`config.mk`:
```
export PLATFORM = asap7
export DESIGN_NAME = adder4_result_accum_flat
export DESIGN_NICKNAME = d
export VERILOG_FILES = /design/src/rtl/adder4_result_accum_if.sv /design/src/rtl/adder4_result_accum.sv /design/src/flat_wrapper.sv
export SDC_FILE = /design/constraint.sdc
export NUM_CORES = 1
export LEC_CHECK = 0
export ABC_AREA = 0
export BUFFER_PORTS_ARGS = -buffer_cell BUFx2_ASAP7_75t_R
export CAP_MARGIN = 15
export CORE_UTILIZATION = 40
export CORNER = BC
export DETAILED_ROUTE_END_ITERATION = 12
export HOLD_SLACK_MARGIN = 10.0
export PLACE_DENSITY = 0.62
export SLEW_MARGIN = 20
export SYNTH_ARGS = -nofsm -noshare
export SYNTH_HDL_FRONTEND = slang
export SYNTH_SLANG_ARGS = --single-unit
```
`constraint.sdc`:
```
# times in ps, capacitances in fF
create_clock -name clk -period 280 [get_ports clk]
set_input_delay 0 -clock clk [delete_from_list [all_inputs] [get_ports clk]]
set_output_delay 0 -clock clk [all_outputs]
set_load 0.5 [all_outputs]
```
`src/rtl/adder4_result_accum_if.sv`:
```
`default_nettype none
// ============================================================================
//  Module   : adder4_result_accum_if
//  Brief    : Result-in / batch-total-out handshake bundle for the accumulator
//  Revision : 1.0  initial release
// ============================================================================
interface adder4_result_accum_if #(
  parameter int ACC_W = 8
);
  logic             in_valid;
  logic             in_ready;
  logic [3:0]       in_sum;
  logic             in_c4;
  logic             out_valid;
  logic             out_ready;
  logic [ACC_W-1:0] out_acc;
  logic             out_ovf;
  logic [3:0]       out_cnt;

  modport master (
    output in_valid, in_sum, in_c4, out_ready,
    input  in_ready, out_valid, out_acc, out_ovf, out_cnt
  );

  modport slave (
    input  in_valid, in_sum, in_c4, out_ready,
    output in_ready, out_valid, out_acc, out_ovf, out_cnt
  );
endinterface
`default_nettype wire

```
`src/rtl/adder4_result_accum.sv`:
```
`default_nettype none
// ============================================================================
//  Module   : adder4_result_accum
//  Brief    : Sums COUNT 5-bit adder results into a wrapping batch total
//  Revision : 1.0  initial release
// ============================================================================
module adder4_result_accum #(
  parameter int COUNT = 4,
  parameter int ACC_W = 8
) (
  input  wire logic            clk,
  input  wire logic            rst,
  input  wire logic            clr,
  adder4_result_accum_if.slave bus
);

  localparam logic [0:0] ST_ACCUM = 1'b0;
  localparam logic [0:0] ST_HOLD  = 1'b1;
  localparam logic [3:0] CNT_LAST = 4'(COUNT - 1);

  logic [0:0]       state;
  logic [0:0]       state_nxt;
  logic [ACC_W-1:0] acc;
  logic             ovf;
  logic [3:0]       cnt;
  logic             accept;
  logic             last;
  logic             take;
  logic [ACC_W:0]   sum;

  assign accept = bus.in_valid && bus.in_ready;
  assign last   = (cnt == CNT_LAST);
  assign take   = (state == ST_HOLD) && bus.out_ready;
  // Extra top bit of the sum is the wrap indicator feeding the sticky flag.
  assign sum    = {1'b0, acc} + {{(ACC_W-4){1'b0}}, bus.in_c4, bus.in_sum};

  always_ff @(posedge clk) begin
    if (rst) begin
      state <= ST_ACCUM;
    end else begin
      state <= state_nxt;
    end
  end

  always_comb begin
    state_nxt = state;
    if (clr) begin
      state_nxt = ST_ACCUM;
    end else begin
      case (state)
        ST_ACCUM: if (accept && last) state_nxt = ST_HOLD;
        ST_HOLD:  if (bus.out_ready)  state_nxt = ST_ACCUM;
        default:  state_nxt = ST_ACCUM;
      endcase
    end
  end

  always_comb begin
    bus.in_ready  = (state == ST_ACCUM) && !rst;
    bus.out_valid = (state == ST_HOLD) && !rst;
  end

  always_ff @(posedge clk) begin
    if (rst || clr || take) begin
      acc <= '0;
      ovf <= 1'b0;
      cnt <= 4'd0;
    end else if (accept) begin
      acc <= sum[ACC_W-1:0];
      ovf <= ovf | sum[ACC_W];
      cnt <= cnt + 4'd1;
    end
  end

  assign bus.out_acc = acc;
  assign bus.out_ovf = ovf;
  assign bus.out_cnt = cnt;

endmodule
`default_nettype wire

```
`src/flat_wrapper.sv`:
```
// flat-port wrapper written by rule: the top's interface ports become plain ports
module adder4_result_accum_flat 
#(
  parameter int COUNT = 4,
  parameter int ACC_W = 8
)
  (clk, rst, clr, bus_in_valid, bus_in_sum, bus_in_c4, bus_out_ready, bus_in_ready, bus_out_valid, bus_out_acc, bus_out_ovf, bus_out_cnt);
  adder4_result_accum_if #(.ACC_W(ACC_W)) bus_i ();
  input  wire logic clk;
  input  wire logic rst;
  input  wire logic clr;
  input wire logic [$bits(bus_i.in_valid)-1:0] bus_in_valid;
  input wire logic [$bits(bus_i.in_sum)-1:0] bus_in_sum;
  input wire logic [$bits(bus_i.in_c4)-1:0] bus_in_c4;
  input wire logic [$bits(bus_i.out_ready)-1:0] bus_out_ready;
  output wire logic [$bits(bus_i.in_ready)-1:0] bus_in_ready;
  output wire logic [$bits(bus_i.out_valid)-1:0] bus_out_valid;
  output wire logic [$bits(bus_i.out_acc)-1:0] bus_out_acc;
  output wire logic [$bits(bus_i.out_ovf)-1:0] bus_out_ovf;
  output wire logic [$bits(bus_i.out_cnt)-1:0] bus_out_cnt;
  assign bus_i.in_valid = bus_in_valid;
  assign bus_i.in_sum = bus_in_sum;
  assign bus_i.in_c4 = bus_in_c4;
  assign bus_i.out_ready = bus_out_ready;
  assign bus_in_ready = bus_i.in_ready;
  assign bus_out_valid = bus_i.out_valid;
  assign bus_out_acc = bus_i.out_acc;
  assign bus_out_ovf = bus_i.out_ovf;
  assign bus_out_cnt = bus_i.out_cnt;
  adder4_result_accum #(.COUNT(COUNT), .ACC_W(ACC_W)) u_core (.clk(clk), .rst(rst), .clr(clr), .bus(bus_i));
endmodule
```
==> impl_metrics.yaml, run 1 <==
run_status:
  status: "finished, final reports clean"
timing:
  worst_slew_pin_slew_ps: 77.4
  rsz0062_at_grt: "no"
  max_freq_ghz: 5.11
  setup_viol: 0
  finalCritPeriodShare: 0.699
  skew_ps: 2.14
  totalNegativeSetupSlack_ps: 0
  fin_crit_ps: 196
  relSlewSlack: 0.758
  report.final.slew_viol_count: 0
  fin_ws_ps: 84.4
  hold_viol: 0
routing:
  avgRoutedWirePerCell_um: 1.39
  num_vias: 1188
  wl_m3_um: 132
  viasPerCell: 5.91
  wl_m4_um: 16
  ant_nets: 0
  remaining_drc_errors: 0
  drt_iter0_drc: 2
  wl_m2_um: 113
  first_pass_iters: 2
  routed_wl_um: 279
layout:
  final_common_cell: "BUFx2"
  final_core_util: 0.522
  diodes: 0
  drive_above_1_share: 0.554
  mostFrequentLayoutCells: "BUFx2 (37), DFFHQNx1 (14), AND2x2 (13), INVx1 (10)"
  fin_nets: 169
  area_delta_synth_final_pct: 24.6
power_and_ir_drop:
  leakage_nw: 12.1
  p_total_mw: 0.159
  ir_drop_uv: 2000
  power_density_nw_per_um2: 8430
die:
  die_h_um: 8.16
  pin_count: 25
  die_x_um: 8.16
  die_area_um2: 66.6
  initial_core_util: 0.419
  rows: 22
  core_area_um2: 36.2
synthesis:
  synth_area_per_cell_um2: 0.124
  ys_seq_area_frac: 0.269
  synthSimpleGateAreaFrac: 0.305
  synth_fp_nets: 133
  synth_xor_xnor_area_share: 0.0432
  synth_ff_type: "DFFHQNx1"
  synth_cells: 122
  ys_warn_count: 1
  synth_compound_area_frac: 0.247
  synth_seq_cells: 14
  ys_async_sr_fraction: 0
  synth_comb_area_leader: "simple AND/OR/NAND/NOR gates"
  netlist_area_um2: 15.2
  synth.distinct_cells: 37
  yosys.area_share.adder: 0.0317
worst_hold_path:
  whs_path_depth: 5
  hp-start: "bus_in_c4"
  hold_end: "u_core.bus.out_acc[7]$_SDFFE_PP0P_"
  worstHoldPathType: "input port to flop"
clock_tree:
  cts_root_buf: "BUFx2"
  cts_max_path_buffers: 2
  tritoncts: "built"
  cts_setup_buffers: 0
  cts_resized: 0
  path_clk_slew_ps: 21
  cts-hold-fix-buffers: 10
  clk-insertion-delay-late_ps: 32
  cts_buffers: 3
  cts.htree.levels: 1
  clock_sinks: 14
worst_setup_path:
  path_max_fanout: 4
  rrSetupSlack_ps: 84
  setup.worst_path.start_class: "flop"
  crit_arrival_ps: 223
  endpoint_kind: "flop"
  worst-setup-path-type: "flop to flop"
  rr_startpoint: "u_core.bus.out_acc[0]$_SDFFE_PP0P_"
  worst-r2r-cell-count: 8
  worst_r2r_endpoint: "u_core.bus.out_acc[4]$_SDFFE_PP0P_"
  worstPathRequired_ps: 307
global_routing:
  grt_first_pass_wirelength_um: 464
  grt_max_degree: 20
  first_global_vias: 1132
  grt_use_total: 0.0538
  overflow: 0
placed_design:
  finalWeightedCongestion: 0.484
  port_buffers: 24
  place_ws_ps: 80.7
  hpwlAfterDp_um: 214
run:
  max-cap-violations: 0
-- layer usage --
metal	share of wire	global-route usage
M5	0.057	0.0247
M6	0	0
M4	0.057	0.0186
M7	0	0
M2	0.41	0.114
M3	0.47	0.106
-- through the flow --
stage | std cells | cell area [µm²] | hold WS [ps]
2_1_floorplan | 122 | 15.2 | 3.93
3_3_place_gp | 187 | 17.8 | 22.2
3_5_place_dp | 187 | 17.8 | 22.9
4_1_cts | 201 | 18.9 | 13.1
5_1_grt | 201 | 18.9 | 14.1
6_report | 201 | 18.9 | 13.5
-- logic make-up after synthesis --
logic type	after synthesis
buffers and inverters	25
DFF	14
xor gates and xnor gates	4
AOI/OAI and AO/OA	30
adders and majority gates	3
and+or+nand+nor	46
-- how the worst max path moves through the flow --
stage                                  startpoint                            endpoint  cells past startpoint
3_5_place_dp   u_core.bus.out_acc[0]$_SDFFE_PP0P_  u_core.bus.out_acc[4]$_SDFFE_PP0P_                      8
5_1_grt        u_core.bus.out_acc[0]$_SDFFE_PP0P_  u_core.bus.out_acc[4]$_SDFFE_PP0P_                      8
3_3_place_gp   u_core.bus.out_acc[0]$_SDFFE_PP0P_  u_core.bus.out_acc[4]$_SDFFE_PP0P_                      8
4_1_cts        u_core.bus.out_acc[0]$_SDFFE_PP0P_  u_core.bus.out_acc[4]$_SDFFE_PP0P_                      8
6_report       u_core.bus.out_acc[0]$_SDFFE_PP0P_  u_core.bus.out_acc[4]$_SDFFE_PP0P_                      8
2_1_floorplan  u_core.bus.out_acc[0]$_SDFFE_PP0P_  u_core.bus.out_acc[4]$_SDFFE_PP0P_                      8
-- worst max-delay path: stages, from the launching register on --
cell and delay [ps]:
DFFHQNx1 43, INVx2 11, AND2x2 17, FAx1 23
INVx1 14, MAJx2 20, AO21x1 18, AND5x1 31
AO21x2 13
-- area by class of cell --
cell class | count | area (µm²)
Timing Repair Buffer | 34 | 2.48
Tap cell | 44 | 1.28
Sequential cell | 14 | 4.08
Clock buffer | 4 | 0.335
Inverter | 22 | 1.22
Multi-Input combinational cell | 83 | 9.51
Fill cell | 199 | 17.3
-- Yosys cell counts (all sizes together), types with 2 or more instances --
library cell	count	share of area
NAND3	3	0.032
DFFHQN	14	0.27
INV	22	0.081
AOI211	2	0.023
MAJ	2	0.018
AND2	14	0.085
NAND2	8	0.046
AND5	4	0.042
AO211	2	0.031
OA211	4	0.031
NOR2	2	0.012
BUF	3	0.024
OR2	2	0.012
AO21	11	0.067
OAI21	4	0.031
XNOR2	3	0.033
OR3	4	0.023
OA21	2	0.013
AND3	8	0.047
-- registers in the layout (all words and copies together), names as in the netlist --
name / cells
u_core.bus.out_acc: 8
u_core.bus.out_cnt: 4
u_core.bus.out_ovf: 1
u_core.state: 1
-- power by group --
part	internal, mW	switching [mW]	total (mW)	leakage [nW]
Sequential	0.0762	0.00131	0.0775	2.31
Clock	0.0231	0.0277	0.0508	0.217
Combinational	0.0146	0.0165	0.0311	9.62
No activity file was read; power rests on OpenSTA's default activity.
==> run 2: changes to the inputs <==
==> constraint.sdc (replaced) <==
# times in ps, capacitances in fF
create_clock -name clk -period 200 [get_ports clk]
set_input_delay 0 -clock clk [delete_from_list [all_inputs] [get_ports clk]]
set_output_delay 0 -clock clk [all_outputs]
set_load 0.5 [all_outputs]
==> impl_metrics.yaml, run 2 (same netlist as run 1, synthesis figures left out) <==
worst_hold_path:
  worstHoldPathType: "input port to flop"
  whs_path_depth: 3
global_routing:
  first_global_vias: 1176
  grt_max_degree: 20
  grt_use_total: 0.0552
  grt_first_pass_wirelength_um: 482
  overflow: 0
routing:
  avgRoutedWirePerCell_um: 1.37
  routed_wl_um: 280
  first_pass_iters: 2
  drt_iter0_drc: 12
  viasPerCell: 5.74
  ant_nets: 0
  num_vias: 1171
  remaining_drc_errors: 0
timing:
  relSlewSlack: 0.830
  totalNegativeSetupSlack_ps: 0
  report.final.slew_viol_count: 0
  rsz0062_at_grt: "no"
  worst_slew_pin_slew_ps: 54.5
  max_freq_ghz: 5.27
  setup_viol: 0
  skew_ps: 1.74
  fin_crit_ps: 190
  finalCritPeriodShare: 0.948
  hold_viol: 0
  timing.hold.ws_ps: 12.0
run_status:
  status: "finished, final reports clean"
power_and_ir_drop:
  intPower_mw: 0.161
  p_sw_frac: 0.283
  ir_drop_uv: 3030
  power_density_nw_per_um2: 11600
  switchingPower_mw: 0.0633
  seqPwrFrac: 0.485
  leakage_nw: 12.5
  p_comb_frac: 0.201
  power.clock.fraction: 0.315
worst_setup_path:
  crit_arrival_ps: 216
  worst-r2r-cell-count: 8
  rrSetupSlack_ps: 10
  worstPathRequired_ps: 227
  path_max_fanout: 3
  worst_r2r_endpoint: "u_core.bus.out_acc[4]$_SDFFE_PP0P_"
  setup.worst_path.end: "u_core.bus.out_acc[4]$_SDFFE_PP0P_"
  worst-setup-path-type: "flop to flop"
  rr_startpoint: "u_core.bus.out_acc[0]$_SDFFE_PP0P_"
  setup.worst_path.start_class: "flop"
  critPathLaunch: "u_core.bus.out_acc[0]$_SDFFE_PP0P_"
  endpoint_kind: "flop"
die:
  rows: 22
  core_area_um2: 36.2
  die_x_um: 8.16
  pin_count: 25
  die_h_um: 8.16
  initial_core_util: 0.419
  die_area_um2: 66.6
layout:
  mostFrequentLayoutCells: "BUFx2 (37), DFFHQNx1 (14), AND2x2 (13), INVx1 (10)"
  final_common_cell: "BUFx2"
  area_delta_synth_final_pct: 26.7
  diodes: 0
  fin_nets: 172
  largest_reg_flops: 8
  drive_above_1_share: 0.563
  nFillCells: 207
clock_tree:
  cts_setup_buffers: 0
  cts_buffers: 3
  tritoncts: "built"
  cts.htree.levels: 1
  clk-insertion-delay-late_ps: 32
  cts_max_path_buffers: 2
  cts_root_buf: "BUFx2"
  path_clk_slew_ps: 20
  clock_sinks: 14
  cts_resized: 0
run:
  max-cap-violations: 0
placed_design:
  finalWeightedCongestion: 0.481
  hpwlAfterDp_um: 220
  port_buffers: 24
run 2: repair_timing:
action                                  in CTS  in global routing
hold buffers                                10                  0
endpoints found under the hold margin        4                  0
endpoints found under the setup margin       0                  0
run 2: routing by layer:
layer  vias up  GRT usage  wire [µm]
M7           -          0          0
M4          18     0.0180         16
M1         489          -          -
M2         621      0.114        112
M3          43      0.114        135
M5           0     0.0221         16
M6           0          0          0
run 2: layout make-up:
class                      instances  area, µm²  area share
clock buffer                       4      0.335      0.0174
sequential                        14       4.08       0.212
timing repair buffer              37       2.80       0.146
multi-input combinational         83       9.51       0.494
inverter                          22       1.22      0.0637
tap                               44       1.28      0.0667
run 2: worst min-delay path by stage:
stage	from	to	slack (ps)
2_1_floorplan	rst	bus_out_valid	4
3_3_place_gp	clr	u_core.state$_SDFF_PP0_	22
3_5_place_dp	clr	u_core.state$_SDFF_PP0_	23
4_1_cts	bus_in_valid	u_core.bus.out_acc[3]$_SDFFE_PP0P_	11
5_1_grt	bus_in_valid	u_core.bus.out_acc[3]$_SDFFE_PP0P_	13
6_report	bus_in_valid	u_core.bus.out_acc[3]$_SDFFE_PP0P_	12
run 2: power by group through the flow:
stage	logic [mW]	clock network (mW)	registers, mW
detailed placement	0.0410	0	0.113
global route	0.0471	0.0743	0.109
floorplan	0.0307	0	0.113
global placement	0.0409	0	0.113
CTS	0.0450	0.0715	0.109
finish	0.0449	0.0704	0.109
run 2: critical path, stage by stage (launching register included):
cell and delay, ps:
DFFHQNx1 43, INVx2 8, AND2x2 16, FAx1 22
INVx1 13, MAJx2 20, AO21x1 18, AND5x1 30
AO21x2 13
run 2: stage by stage:
stage               worst slack [ps]   util  instance area [µm²]  cells  total power, mW
floorplan                       8.27      -                 15.2    122            0.143
global placement                8.60  0.501                 18.2    190            0.154
detailed placement              5.71  0.501                 18.2    190            0.154
CTS                             9.65  0.531                 19.2    204            0.225
global route                    6.04  0.531                 19.2    204            0.230
finish                          10.4  0.531                 19.2    204            0.224
==> run 3: changes to the inputs <==
--- a/config.mk
+++ b/config.mk
@@ -12,7 +12,6 @@
 export CORNER = BC
 export DETAILED_ROUTE_END_ITERATION = 12
 export HOLD_SLACK_MARGIN = 10.0
-export PLACE_DENSITY = 0.62
 export SLEW_MARGIN = 20
 export SYNTH_ARGS = -nofsm -noshare
 export SYNTH_HDL_FRONTEND = slang
==> impl_metrics.yaml, run 3 (same netlist as run 1, synthesis figures left out) <==
run_status:
  status: "finished, final reports clean"
power_and_ir_drop:
  ir_drop_uv: 2860
  intPower_mw: 0.161
  power.clock.fraction: 0.313
  p_sw_frac: 0.281
  power_density_nw_per_um2: 11600
  switchingPower_mw: 0.0627
  leakage_nw: 12.5
  p_comb_frac: 0.201
  seqPwrFrac: 0.486
die:
  die_h_um: 8.16
  pin_count: 25
  initial_core_util: 0.419
  rows: 22
  core_area_um2: 36.2
  die_x_um: 8.16
  die_area_um2: 66.6
global_routing:
  overflow: 0
  grt.busiest_layer: "M2"
  m4_usage: 0.0217
  grt_max_degree: 20
  m2_usage: 0.109
  grt_use_total: 0.0532
  grt_first_pass_wirelength_um: 459
  use_m3: 0.107
  first_global_vias: 1140
clock_tree:
  clk-insertion-delay-late_ps: 33
  cts_max_path_buffers: 2
  clock_sinks: 14
  cts_root_buf: "BUFx2"
  cts_resized: 0
  path_clk_slew_ps: 21
  tritoncts: "built"
  cts_buffers: 3
  cts.htree.levels: 1
  cts_setup_buffers: 0
  cts-hold-fix-buffers: 10
timing:
  fin_crit_ps: 192
  relSlewSlack: 0.822
  setup_viol: 0
  skew_ps: 2.74
  worst_slew_pin_slew_ps: 57.1
  totalNegativeSetupSlack_ps: 0
  report.final.slew_viol_count: 0
  finalCritPeriodShare: 0.960
  hold_viol: 0
  rsz0062_at_grt: "no"
  max_freq_ghz: 5.21
placed_design:
  finalWeightedCongestion: 0.480
  hpwlAfterDp_um: 212
  port_buffers: 24
worst_setup_path:
  endpoint_kind: "flop"
  critPathSlowestCell: "DFFHQNx1"
  rr_startpoint: "u_core.bus.out_acc[0]$_SDFFE_PP0P_"
  crit_arrival_ps: 217
  worst-setup-path-type: "flop to flop"
  crit_family: "simple AND/OR/NAND/NOR gates"
  worstPathRequired_ps: 225
  worst-r2r-cell-count: 8
  path_buf_inv: 2
  crit_cells: 8
  setup.worst_path.end: "u_core.bus.out_acc[4]$_SDFFE_PP0P_"
  crit_chain: "INVx2, AND2x2, FAx1, INVx1, MAJx2, AO21x1, AND5x1, AO21x2"
  path_max_fanout: 3
  critPathLaunch: "u_core.bus.out_acc[0]$_SDFFE_PP0P_"
  setup.worst_path.start_class: "flop"
  rrSetupSlack_ps: 8
  max_stage_delay_ps: 43
  worst_r2r_endpoint: "u_core.bus.out_acc[4]$_SDFFE_PP0P_"
run:
  max-cap-violations: 0
routing:
  ant_nets: 0
  routed_wl_um: 270
  viasPerCell: 5.69
  num_vias: 1160
  wl_m2_um: 111
  first_pass_iters: 2
  wl_m4_um: 15
  drt_iter0_drc: 27
  wl_m3_um: 130
  remaining_drc_errors: 0
  avgRoutedWirePerCell_um: 1.32
layout:
  fin_nets: 172
  mostFrequentLayoutCells: "BUFx2 (37), DFFHQNx1 (14), AND2x2 (13), INVx1 (10)"
  final_core_util: 0.531
  diodes: 0
  drive_above_1_share: 0.563
  final_common_cell: "BUFx2"
  largest_reg_flops: 8
  area_delta_synth_final_pct: 26.7
worst_hold_path:
  worstHoldPathType: "input port to flop"
[run 3: worst min-delay path, delay by kind of cell]
kind	cells	cell delay (ps)
simple gates	1	26
buf+inv	1	14
compound gates	1	17
[run 3: worst min-delay path by stage]
stage / slack (ps) / cells after the start / end / from
2_1_floorplan: 4 / 1 / bus_out_valid / rst
3_3_place_gp: 22 / 3 / u_core.state$_SDFF_PP0_ / clr
3_5_place_dp: 23 / 3 / u_core.state$_SDFF_PP0_ / clr
4_1_cts: 12 / 3 / u_core.bus.out_acc[3]$_SDFFE_PP0P_ / bus_in_valid
5_1_grt: 12 / 3 / u_core.bus.out_acc[3]$_SDFFE_PP0P_ / bus_in_valid
6_report: 12 / 3 / u_core.bus.out_acc[3]$_SDFFE_PP0P_ / bus_in_valid
[run 3: area by class of cell]
class,instances,area (µm²)
fill,216,17.0
multi-input combinational,83,9.51
sequential,14,4.08
timing repair buffer,37,2.80
tap,44,1.28
inverter,22,1.22
clock buffer,4,0.335
[run 3: power groups by stage]
stage	combinational [mW]	clock (mW)	sequential (mW)
2_1_floorplan	0.0307	0	0.113
3_3_place_gp	0.0410	0	0.113
3_5_place_dp	0.0411	0	0.113
4_1_cts	0.0451	0.0708	0.109
5_1_grt	0.0470	0.0739	0.109
6_report	0.0449	0.0699	0.109
[run 3: through the flow]
| stage | instances | hold slack, ps | power (mW) | cell area [µm²] | setup slack, ps |
|---|---|---|---|---|---|
| 2_1_floorplan | 122 | 3.93 | 0.143 | 15.2 | 8.27 |
| 3_3_place_gp | 190 | 22.5 | 0.154 | 18.2 | 8.43 |
| 3_5_place_dp | 190 | 22.5 | 0.154 | 18.2 | 6.21 |
| 4_1_cts | 204 | 12.3 | 0.224 | 19.2 | 8.61 |
| 5_1_grt | 204 | 12.4 | 0.230 | 19.2 | 4.00 |
| 6_report | 204 | 12.3 | 0.223 | 19.2 | 8.01 |
[run 3: layer usage]
| layer | part of all wire | up-vias |
|---|---|---|
| M1 | - | 489 |
| M2 | 0.41 | 604 |
| M3 | 0.48 | 44 |
| M4 | 0.056 | 23 |
| M5 | 0.044 | 0 |
| M6 | 0 | 0 |
| M7 | 0 | - |
